## config.mk

```make
export PLATFORM = asap7
export DESIGN_NAME = crc_lfsr_serial
export DESIGN_NICKNAME = d
export VERILOG_FILES = /design/src/rtl/crc_pkg.sv /design/src/rtl/crc_lfsr_serial.sv
export SDC_FILE = /design/constraint.sdc
export NUM_CORES = 1
export LEC_CHECK = 0
export BUFFER_PORTS_ARGS = -buffer_cell BUFx3_ASAP7_75t_R
export CAP_MARGIN = 20
export CORE_AREA = 1.2 1.2 5.3 5.5
export CORNER = WC
export CTS_CLUSTER_DIAMETER = 20
export CTS_CLUSTER_SIZE = 40
export DETAILED_ROUTE_END_ITERATION = 8
export DIE_AREA = 0 0 6.5 6.7
export PLACE_DENSITY_LB_ADDON = 0.1
export REMOVE_ABC_BUFFERS = 1
export SLEW_MARGIN = 0
export SYNTH_ARGS = -nofsm -noshare
export SYNTH_HDL_FRONTEND = slang
export SYNTH_SLANG_ARGS = --single-unit
```

## constraint.sdc

```tcl
# times in ps, capacitances in fF
create_clock -name clk -period 280 [get_ports clk]
set_clock_uncertainty 20 [all_clocks]
set_input_delay 14 -clock clk [delete_from_list [all_inputs] [get_ports clk]]
set_output_delay 14 -clock clk [all_outputs]
set_load 1 [all_outputs]
```

## src/rtl/crc_pkg.sv

```systemverilog
// Shared CRC-9 definitions for the serial generator / checker pair.
package crc_pkg;
   localparam int              CRC9_W     = 9;
   localparam int              CRC_DATA_W = 10;
   localparam logic [CRC9_W-1:0] CRC9_POLY = 9'h083;  // x^9+x^7+x+1, x^9 implicit

   typedef enum logic [1:0] {IDLE, DATA, CRC, DONE} crc_rx_state_t;

   // One step of the bit-serial division (init 0, no reflection, no final XOR).
   function automatic logic [CRC9_W-1:0] crc9_next(input logic [CRC9_W-1:0] rem,
                                                   input logic              b);
      logic fb;
      fb = b ^ rem[CRC9_W-1];
      return {rem[CRC9_W-2:0], 1'b0} ^ (fb ? CRC9_POLY : '0);
   endfunction
endpackage

```

## src/rtl/crc_lfsr_serial.sv

```systemverilog
// Bit-serial polynomial divider. clr zeroes the remainder; when clr and en
// coincide the bit is divided into a freshly cleared remainder.
module crc_lfsr_serial
   import crc_pkg::*;
#(
   parameter int               CRC_W = CRC9_W,
   parameter logic [CRC_W-1:0] POLY  = CRC9_POLY
) (
   input  logic             clk,
   input  logic             reset,
   input  logic             clr,
   input  logic             en,
   input  logic             bit_in,
   output logic [CRC_W-1:0] rem
);
   logic [CRC_W-1:0] rem_q, rem_d, base;
   logic             fb;

   // Next remainder: optional clear, then optional division step.
   always_comb begin
      base  = clr ? '0 : rem_q;
      fb    = bit_in ^ base[CRC_W-1];
      rem_d = base;
      if (en) rem_d = {base[CRC_W-2:0], 1'b0} ^ (fb ? POLY : '0);
   end

   // Remainder register.
   always_ff @(posedge clk) begin
      if (reset) rem_q <= '0;
      else       rem_q <= rem_d;
   end

   assign rem = rem_q;
endmodule

```

==> impl_results.md, run 1 <==
- Die area: 43.6 um^2
- Area growth syn-to-layout: 24.3%
- Final Core Density: 53.7%
- Kind of critical path: reg2reg
- Fmax: 3.59 GHz
- First-pass GRT wire length: between 200 and 250 um
- Top_reg_cell synth: DFFHQNx1
- CP required: ~300 ps
- Layout cell share with drive strength beyond 1: 48.6%
- Worst-Margin Slew: between 60 and 70 ps
- Worst-path cell chain: OR2x2 > OR3x1 > NAND2x1 > AO32x1
- Family with the most delay on the worst path: simple AND/OR/NAND/NOR gates
- Max FFs per register: 9
- Rows: 15
- Grt ovf: 0
- Startpoint class of the critical path: register
- Synth Cell Area: between 7 and 8 um^2
- CTS sink cnt: 9
- Clk Latency, worst-skew pair: 57 ps
- P_leak: roughly 110 nW
- Post-route worst setup slack: ~1.3 ps
- DR WL/cell: about 1.1 um
- Clock buffer depth: 2
- 1st-iter DRT viols: 12
- Drt first pass iters: 2
- Synth top area share: between 30% and 40%
- CTS resizes: 0
- Period Utilization, post-route: approximately 100%
- I/O pin cnt: 14
- Yosys warns: 1
- Cells after Synth: 60
- Worst-path clk slew: 28 ps
- Bufs and invs on worst path: 0
- Min-delay worst type: in2reg
- Number of diodes: 0
- Setup WS pre-CTS: ~0.26 ps
- Slew headroom: roughly four fifths
- Slew Viols, Final: 0
- Outcome: completed
- Max Cap Viol: 0
- Hold_ws: ~5.4 ps
- CTS root buf: BUFx2
- Seq cells post-synth: 9
- Final setup fails: 0
- Synth area leader: DFFHQNx1
- Fill cell count: about 110
- Nature of the critical path endpoint: register
- Routability cong.: 0.476
- Overall Power: between 60 and 70 uW
- Vias per cell: roughly 4.6
- Dpl hpwl: ~85 um
- Tot GR Track Use: 3.93%
- WP data arrival: 295 ps
- Pin count of the biggest net entering global routing: 11
- Vias in the first global route: ~520
- CP max-delay cell: DFFHQNx1
- Fin crit period: approximately 280 ps
- Starting Density: a little over two fifths
- Die width: approximately 6.5 um
- Vias: ~470
- Max IR drop VDD: roughly 1.6 mV
- DRC Markers: 0
- Critical Path Max Stage Delay: 83 ps
- Number of buffers added on ports: 13
- RSZ-0062 raised after global routing: yes
- PD cells: ~7400 mW/mm^2
- TritonCTS buffer count: 3
- H-tree depth: 1
- Synth top area cells: DFFHQNx1 37%, OA211x2 12%, NAND2x1 11%
- Sequential share of the synthesized area: between 30% and 40%
- Die H: about 6.7 um
- Core Region: 16.4 um^2
- CP Max Fanout: 3
- Nets@finish: 78
- Final ANT Viol Nets: 0
- Post-Route WL: 111 um
- Post-Syn Area per Cell: ~0.12 um^2
- Final hold viol count: 0
- Post-synth cell types: 15
- Asr flop ratio synth: 0%
- TritonCTS clock tree: done
-- worst register-to-register path, delay by kind of cell (launching register included) --
kind	cells	stage delay (ps)
flops	1	83
simple gates	3	116
compound gates	1	40
-- per-layer routing --
layer / wire (um) / global-route usage, %
M7: 0 / 0
M6: 0 / 0
M5: 8 / 2.67
M4: 8 / 2.33
M3: 47 / 6.94
M2: 47 / 7.63
-- logic make-up (layout without fill, tap and decap cells) --
group | after synthesis | after routing | synth area share, %
buffers and inverters | 23 | 35 | 21.8
and+or+nand+nor | 15 | 15 | 18.5
AOI/OAI and AO/OA | 12 | 12 | 20.4
DFF | 9 | 9 | 37.0
xor gates and xnor gates | 1 | 1 | 2.26
-- cells in the mapped netlist, types with 2 or more instances --
master	count
BUFx2	6
AO32x1	2
OR2x2	3
DFFHQNx1	9
OA211x2	7
NAND2x1	9
BUFx3	3
INVx1	12
OR3x1	2
OAI22x1	2
-- stage by stage --
step / std cells / setup TNS [ps] / instance area [um^2]
after detailed placement: 95 / 0 / 8.30
final: 102 / 0 / 8.81
after global routing: 102 / -17.3 / 8.81
after CTS: 102 / 0 / 8.81
after global placement: 95 / 0 / 8.30
after floorplan: 50 / 0 / 6.12
-- placed cells by master (no fill, tap or decap) --
| cell type | synthesis | final |
|---|---|---|
| BUFx3 | 3 | 14 |
| OA211x2 | 7 | 7 |
| OR2x2 | 3 | 3 |
| OAI22x1 | 2 | 2 |
| OR3x1 | 2 | 2 |
| AO32x1 | 2 | 2 |
| INVx1 | 12 | 12 |
| DFFHQNx1 | 9 | 9 |
| XNOR2x2 | 1 | 1 |
| BUFx2 | 6 | 8 |
| INVx2 | 1 | 1 |
| NAND2x1 | 9 | 9 |
| OA21x2 | 1 | 1 |
| NOR2x1 | 1 | 1 |
-- path summary, 6_finish.rpt --
path / end / slack (ps) / start / depth (start not counted)
max reg2reg: rem[1] / 1 / rem[8] / 4
min: rem[0] / 5 / clr / 4
min reg2reg: rem[1] / 94 / rem[1] / 2
max: rem[1] / 1 / rem[8] / 4
-- power breakdown --
part | switching [mW] | internal (mW)
sequential | 0.000975 | 0.0315
combinational | 0.00491 | 0.00587
clock | 0.0102 | 0.0112
total | 0.0161 | 0.0486
-- area by class of cell --
cell class	count	area, um^2	area share, %
timing repair buffer	18	1.52	17.2
inverter	13	0.583	6.62
tap	30	0.875	9.93
sequential	9	2.62	29.8
multi-input combinational	28	2.92	33.1
clock buffer	4	0.292	3.31
-- repair_timing --
action	in CTS	in global routing
endpoints found under the setup margin	1	3
endpoints found under the hold margin	5	0
setup buffers	0	0
pin swaps	1	0
gates cloned	0	0
hold buffers	3	0
Power figures use the tool's default switching activity.
==> run 2, diff against run 1 <==
Settings changed: BUFFER_PORTS_ARGS -buffer_cell BUFx3_ASAP7_75t_R to unset, DONT_BUFFER_PORTS set to 1.
==> run 2 against run 1 <==
The run now ends with negative setup slack unresolved. Power fell by 1.5%. Final cell count fell by 2.0%. Clock-buffer cell count did not move. First-iteration DRC count rose by 92%. Flip-flop and latch count did not move. Maximum frequency fell by 1.1%. Critical path type unchanged.
==> impl_results.md, run 2 (same netlist as run 1, synthesis figures left out) <==
- Outcome: finished with violations
- Failing checks: negative setup slack
- First-pass GRT wire length: 213 um (+0.47%)
- Vias: 503 (+7.5%)
- Post-Route WL: 132 um (+19%)
- WP data arrival: 298 ps (+3 ps)
- Layout cell share with drive strength beyond 1: 47.1% (-1.5 points)
- Worst-path clk slew: 30 ps (+2 ps)
- Hold Crit Start: en
- 1st-iter DRT viols: 23 (+11)
- Nature of the critical path endpoint: register
- M3 usage: 8.99% (+2.1 points)
- Die area: 43.6 um^2 (unchanged)
- Nets@finish: 76 (-2.6%)
- H-tree depth: 1 (unchanged)
- TritonCTS clock tree: done
- Clock buffer depth: 2 (unchanged)
- Number of diodes: 0 (unchanged)
- Slew Viols, Final: 0 (unchanged)
- Clk Latency, worst-skew pair: 57 ps (about the same)
- Core Region: 16.4 um^2 (unchanged)
- Placed Area: 7.07 um^2 (-15%)
- Period Utilization, post-route: 101% (+1.1 points)
- Grt ovf: 0 (unchanged)
- Hold Path Stages: 3 (-1)
- Kind of critical path: reg2reg
- CP required: 296 ps (about the same)
- Drt first pass iters: 2 (unchanged)
- Grt peak-use layer: M3
- Final ANT Viol Nets: 0 (unchanged)
- Final hold viol count: 0 (unchanged)
- CTS sink cnt: 9 (unchanged)
- Fmax: 3.55 GHz (-1.1%)
- Number of buffers added on ports: 0 (-13)
- PD cells: 7540 mW/mm^2 (+2.6%)
- Dpl hpwl: 87.7 um (+3.1%)
- Slew headroom: 74.0% (-4.7 points)
- Max Cap Viol: 0 (unchanged)
- CTS resizes: 0 (unchanged)
- Final Core Density: 51.6% (-2.1 points)
- Commonest non-fill, non-tap cell in the layout: BUFx2
- Grt M2 use: 7.38% (-0.24 points)
- I/O pin cnt: 14 (unchanged)
- Pin count of the biggest net entering global routing: 14 (+3)
- Post-route cell area: 8.46 um^2 (-4.0%)
- Vias in the first global route: 500 (-3.1%)
- Worst-Margin Slew: 83.4 ps (+15.0 ps)
- RR Endpoint: rem[1]
- RSZ-0062 raised after global routing: yes
- P_leak: 95.0 nW (-13%)
- Startpoint class of the critical path: register
- CP Max Fanout: 3 (unchanged)
- Max IR drop VDD: 1.91 mV (+18%)
- Vias per cell: 5.03 (+9.6%)
- TritonCTS buffer count: 3 (unchanged)
- Die width: 6.50 um (unchanged)
- Tot GR Track Use: 4.07% (+0.14 points)
- DRC Markers: 0 (unchanged)
- Reg2Reg Setup Slack: -2 ps (-3 ps)
- Post-route worst setup slack: -1.85 ps (-3.14 ps)
- Overall Power: 63.8 uW (-1.5%)
- Post-Layout Cell Count: 100 (-2.0%)
- Commonest cells after routing, fill and taps aside: 20 x BUFx2, 12 x INVx1, 9 x NAND2x1, 9 x DFFHQNx1, 7 x OA211x2
- Area growth syn-to-layout: 19.3%
- Max FFs per register: 9 (unchanged)
- Die H: 6.70 um (unchanged)
- Min-delay worst type: in2reg
- Starting Density: 43.2% (unchanged)
- Fin crit period: 282 ps (+3.14 ps)
- Rows: 15 (unchanged)
- Routability cong.: 0.450 (-5.5%)
- Setup total negative slack: -1.85 ps (-1.85 ps)
- R2R depth: 4 (unchanged)
- CTS root buf: BUFx2
- DP Cell Count: 81 (-15%)
- Final setup fails: 1 (+1)
- GRT M4 Usage: 2.04% (-0.29 points)
- Reg-to-Reg Start: rem[8]
- DR WL/cell: 1.32 um (+21%)
- Hold Path End: rem[7]
[run 2: how the worst max path moves through the flow]
stage,startpoint,to
2_1_floorplan,rem[8],rem[1]
3_3_place_gp,rem[8],rem[7]
3_5_place_dp,rem[8],rem[7]
4_1_cts,rem[8],rem[1]
5_1_grt,rem[8],rem[1]
6_report,rem[8],rem[1]
[run 2: what timing repair did]
| item | 4_1_cts | 5_1_grt |
|---|---|---|
| setup buffers | 0 | 0 |
| hold endpoints to repair | 9 | 3 |
| setup endpoints to repair | 0 | 3 |
| hold buffers | 12 | 3 |
[run 2: power by group]
group,total (mW),switching (mW),internal [mW]
Combinational,0.00956,0.00466,0.00483
Clock,0.0217,0.0105,0.0112
Sequential,0.0326,0.00103,0.0315
Total,0.0638,0.0161,0.0476
[run 2: layout make-up]
type	count	area, um^2
inverters	13	0.583
repair buffers	16	1.17
well taps	30	0.875
multi-input cells	28	2.92
fillers	104	7.95
flip-flops and latches	9	2.62
clock buffers	4	0.292
[run 2: critical path, stage by stage, from the launching register on]
cell      delay (ps)
DFFHQNx1          83
OR2x2             44
OR3x1             48
NAND2x1           26
AO32x1            39
[run 2: through the flow]
stage,worst slack [ps],hold slack (ps)
6_report,-1.85,4.24
5_1_grt,-10.4,6.73
4_1_cts,0.0197,0.00651
3_5_place_dp,0.134,15.2
3_3_place_gp,5.75,14.8
2_1_floorplan,0.793,11.7
[run 2: per-layer routing]
layer | up-vias | routed length (um)
M7 | - | 0
M6 | 0 | 0
M5 | 0 | 6
M4 | 9 | 12
M3 | 26 | 65
M2 | 265 | 47
M1 | 203 | -
==> run 3, diff against run 2 <==
Settings changed: CTS_CLUSTER_SIZE 40 to 25, MAX_ROUTING_LAYER set to M5.
==> run 3 against run 2 <==
The run still ends with negative setup slack unresolved. Register-to-register slack about the same. Core utilization down 2.2 points. Critical path depth unchanged. Flip-flop and latch count unchanged. First-iteration DRC count down 30%.
==> impl_results.md, run 3 (same netlist as run 1, synthesis figures left out) <==
- Outcome: finished with violations
- Failing checks: negative setup slack
- Kind of critical path: reg2reg
- TritonCTS buffer count: 3 (unchanged)
- Slew headroom: 69.4% (-4.5 points)
- I/O pin cnt: 14 (unchanged)
- Drt first pass iters: 2 (unchanged)
- Commonest non-fill, non-tap cell in the layout: BUFx2
- Worst-Margin Slew: 97.9 ps (+14.5 ps)
- H-tree depth: 1 (unchanged)
- DR WL/cell: 1.34 um (+1.3%)
- First-pass GRT wire length: 210 um (-1.4%)
- Setup bufs post-CTS: 0 (unchanged)
- Final Core Density: 49.3% (-2.2 points)
- Dpl hpwl: 86.3 um (-1.6%)
- Post-route worst setup slack: -2.52 ps (-0.661 ps)
- CP required: 296 ps (about the same)
- 1st-iter DRT viols: 16 (-30%)
- Core Region: 16.4 um^2 (unchanged)
- CTS resizes: 0 (unchanged)
- Nets@finish: 71 (-6.6%)
- RSZ-0062 raised after global routing: yes
- P_leak: 87.4 nW (-8.0%)
- Clk Latency, worst-skew pair: 58 ps (about the same)
- DRC Markers: 0 (unchanged)
- Commonest cells after routing, fill and taps aside: 15 x BUFx2, 12 x INVx1, 9 x NAND2x1, 9 x DFFHQNx1, 7 x OA211x2
- CP Max Fanout: 3 (unchanged)
- Routability cong.: 0.450 (+0.11%)
- Tot GR Track Use: 5.18% (+1.1 points)
- Vias in the first global route: 476 (-4.8%)
- Hold Path Stages: 3 (unchanged)
- Hold Path End: rem[7]
- Layout cell share with drive strength beyond 1: 43.1% (-4.1 points)
- Die width: 6.50 um (unchanged)
- Family with the most delay on the worst path: simple AND/OR/NAND/NOR gates
- Worst-path cell chain: OR2x2 > OR3x1 > NAND2x1 > AO32x1
- Slew Viols, Final: 0 (unchanged)
- Max IR drop VDD: 1.84 mV (-4.0%)
- RR Endpoint: rem[1]
- Number of buffers added on ports: 0 (unchanged)
- Starting Density: 43.2% (unchanged)
- Final hold viol count: 0 (unchanged)
- Fin crit period: 283 ps (+0.661 ps)
- Grt ovf: 0 (unchanged)
- Rows: 15 (unchanged)
- Max FFs per register: 9 (unchanged)
- PD cells: 7820 mW/mm^2 (+3.7%)
- Critical Path Max Stage Delay: 82 ps (about the same)
- CTS root buf: BUFx2
- TritonCTS clock tree: done
- Hold Crit Start: en
- Clock buffer depth: 2 (unchanged)
- Post-route cell area: 8.09 um^2 (-4.3%)
- Worst-path clk slew: 31 ps (about the same)
- Die area: 43.6 um^2 (unchanged)
- Startpoint class of the critical path: register
- Critical path depth: 4 (unchanged)
- Pin count of the biggest net entering global routing: 16 (+2)
- Min-delay worst type: in2reg
- CP max-delay cell: DFFHQNx1
- Final setup fails: 1 (unchanged)
- Period Utilization, post-route: 101% (+0.24 points)
- Max Cap Viol: 0 (unchanged)
- WP data arrival: 299 ps (about the same)
- Fmax: 3.54 GHz (-0.23%)
- Reg-to-Reg Start: rem[8]
- Nature of the critical path endpoint: register
- Reg2Reg Setup Slack: -3 ps (about the same)
- Vias per cell: 4.93 (-2.1%)
- Placed Area: 7.07 um^2 (unchanged)
- CTS sink cnt: 9 (unchanged)
- Area growth syn-to-layout: 14.2%
- Number of diodes: 0 (unchanged)
- Post-Route WL: 127 um (-3.8%)
- Bufs and invs on worst path: 0 (unchanged)
- Die H: 6.70 um (unchanged)
- Final ANT Viol Nets: 0 (unchanged)
- R2R depth: 4 (unchanged)
- Vias: 468 (-7.0%)
==> run 3: cell types whose count changed in the layout (fill, tap and decap cells not counted), sizes merged <==
cell / change
BUF: -5
==> run 3: per-stage QoR <==
step           TNS (ps)  worst slack, ps  hold slack, ps  instances  total power, mW
2_1_floorplan         0            0.793            11.7         50           0.0387
3_3_place_gp          0             5.79            14.9         81           0.0394
3_5_place_dp          0            0.563            15.5         81           0.0395
4_1_cts               0           0.0542            7.84         95           0.0634
5_1_grt           -19.9            -8.96            10.8         95           0.0654
6_report          -2.52            -2.52            7.29         95           0.0633
==> run 3: final cells by class <==
class / instances / area [um^2]
Timing Repair Buffer: 11 / 0.802
Multi-Input combinational cell: 28 / 2.92
Sequential cell: 9 / 2.62
Clock buffer: 4 / 0.292
Inverter: 13 / 0.583
Tap cell: 30 / 0.875
Fill cell: 106 / 8.31
==> run 3: what timing repair did <==
action | 4_1_cts | 5_1_grt
endpoints found under the setup margin | 0 | 3
endpoints found under the hold margin | 9 | 0
hold buffers | 10 | 0
==> run 3: how the worst max path moves through the flow <==
stage               startpoint     end
finish                  rem[8]  rem[1]
global route            rem[8]  rem[1]
CTS                     rem[8]  rem[1]
detailed placement      rem[8]  rem[7]
global placement        rem[8]  rem[7]
floorplan               rem[8]  rem[1]
==> run 3: where the power goes <==
| group | internal (mW) | total, mW | switching (mW) |
|---|---|---|---|
| combinational | 0.00426 | 0.00884 | 0.00452 |
| sequential | 0.0315 | 0.0325 | 0.000999 |
| clock | 0.0112 | 0.0220 | 0.0107 |
==> run 3: per-layer routing <==
| layer | vias to the layer above | wire length [um] | part of all wire [%] | global-route usage, % |
|---|---|---|---|---|
| M6 | 0 | 0 | 0 | - |
| M4 | 9 | 12 | 9.4 | 1.94 |
| M3 | 21 | 57 | 45 | 7.70 |
| M5 | 0 | 10 | 7.9 | 1.95 |
| M2 | 245 | 46 | 36 | 7.90 |
| M7 | - | 0 | 0 | - |
| M1 | 193 | - | - | - |
==> run 3: tightest hold or removal path, cell delays in order <==
cell and delay [ps]:
BUFx2 44, OAI22x1 19, AO32x1 29
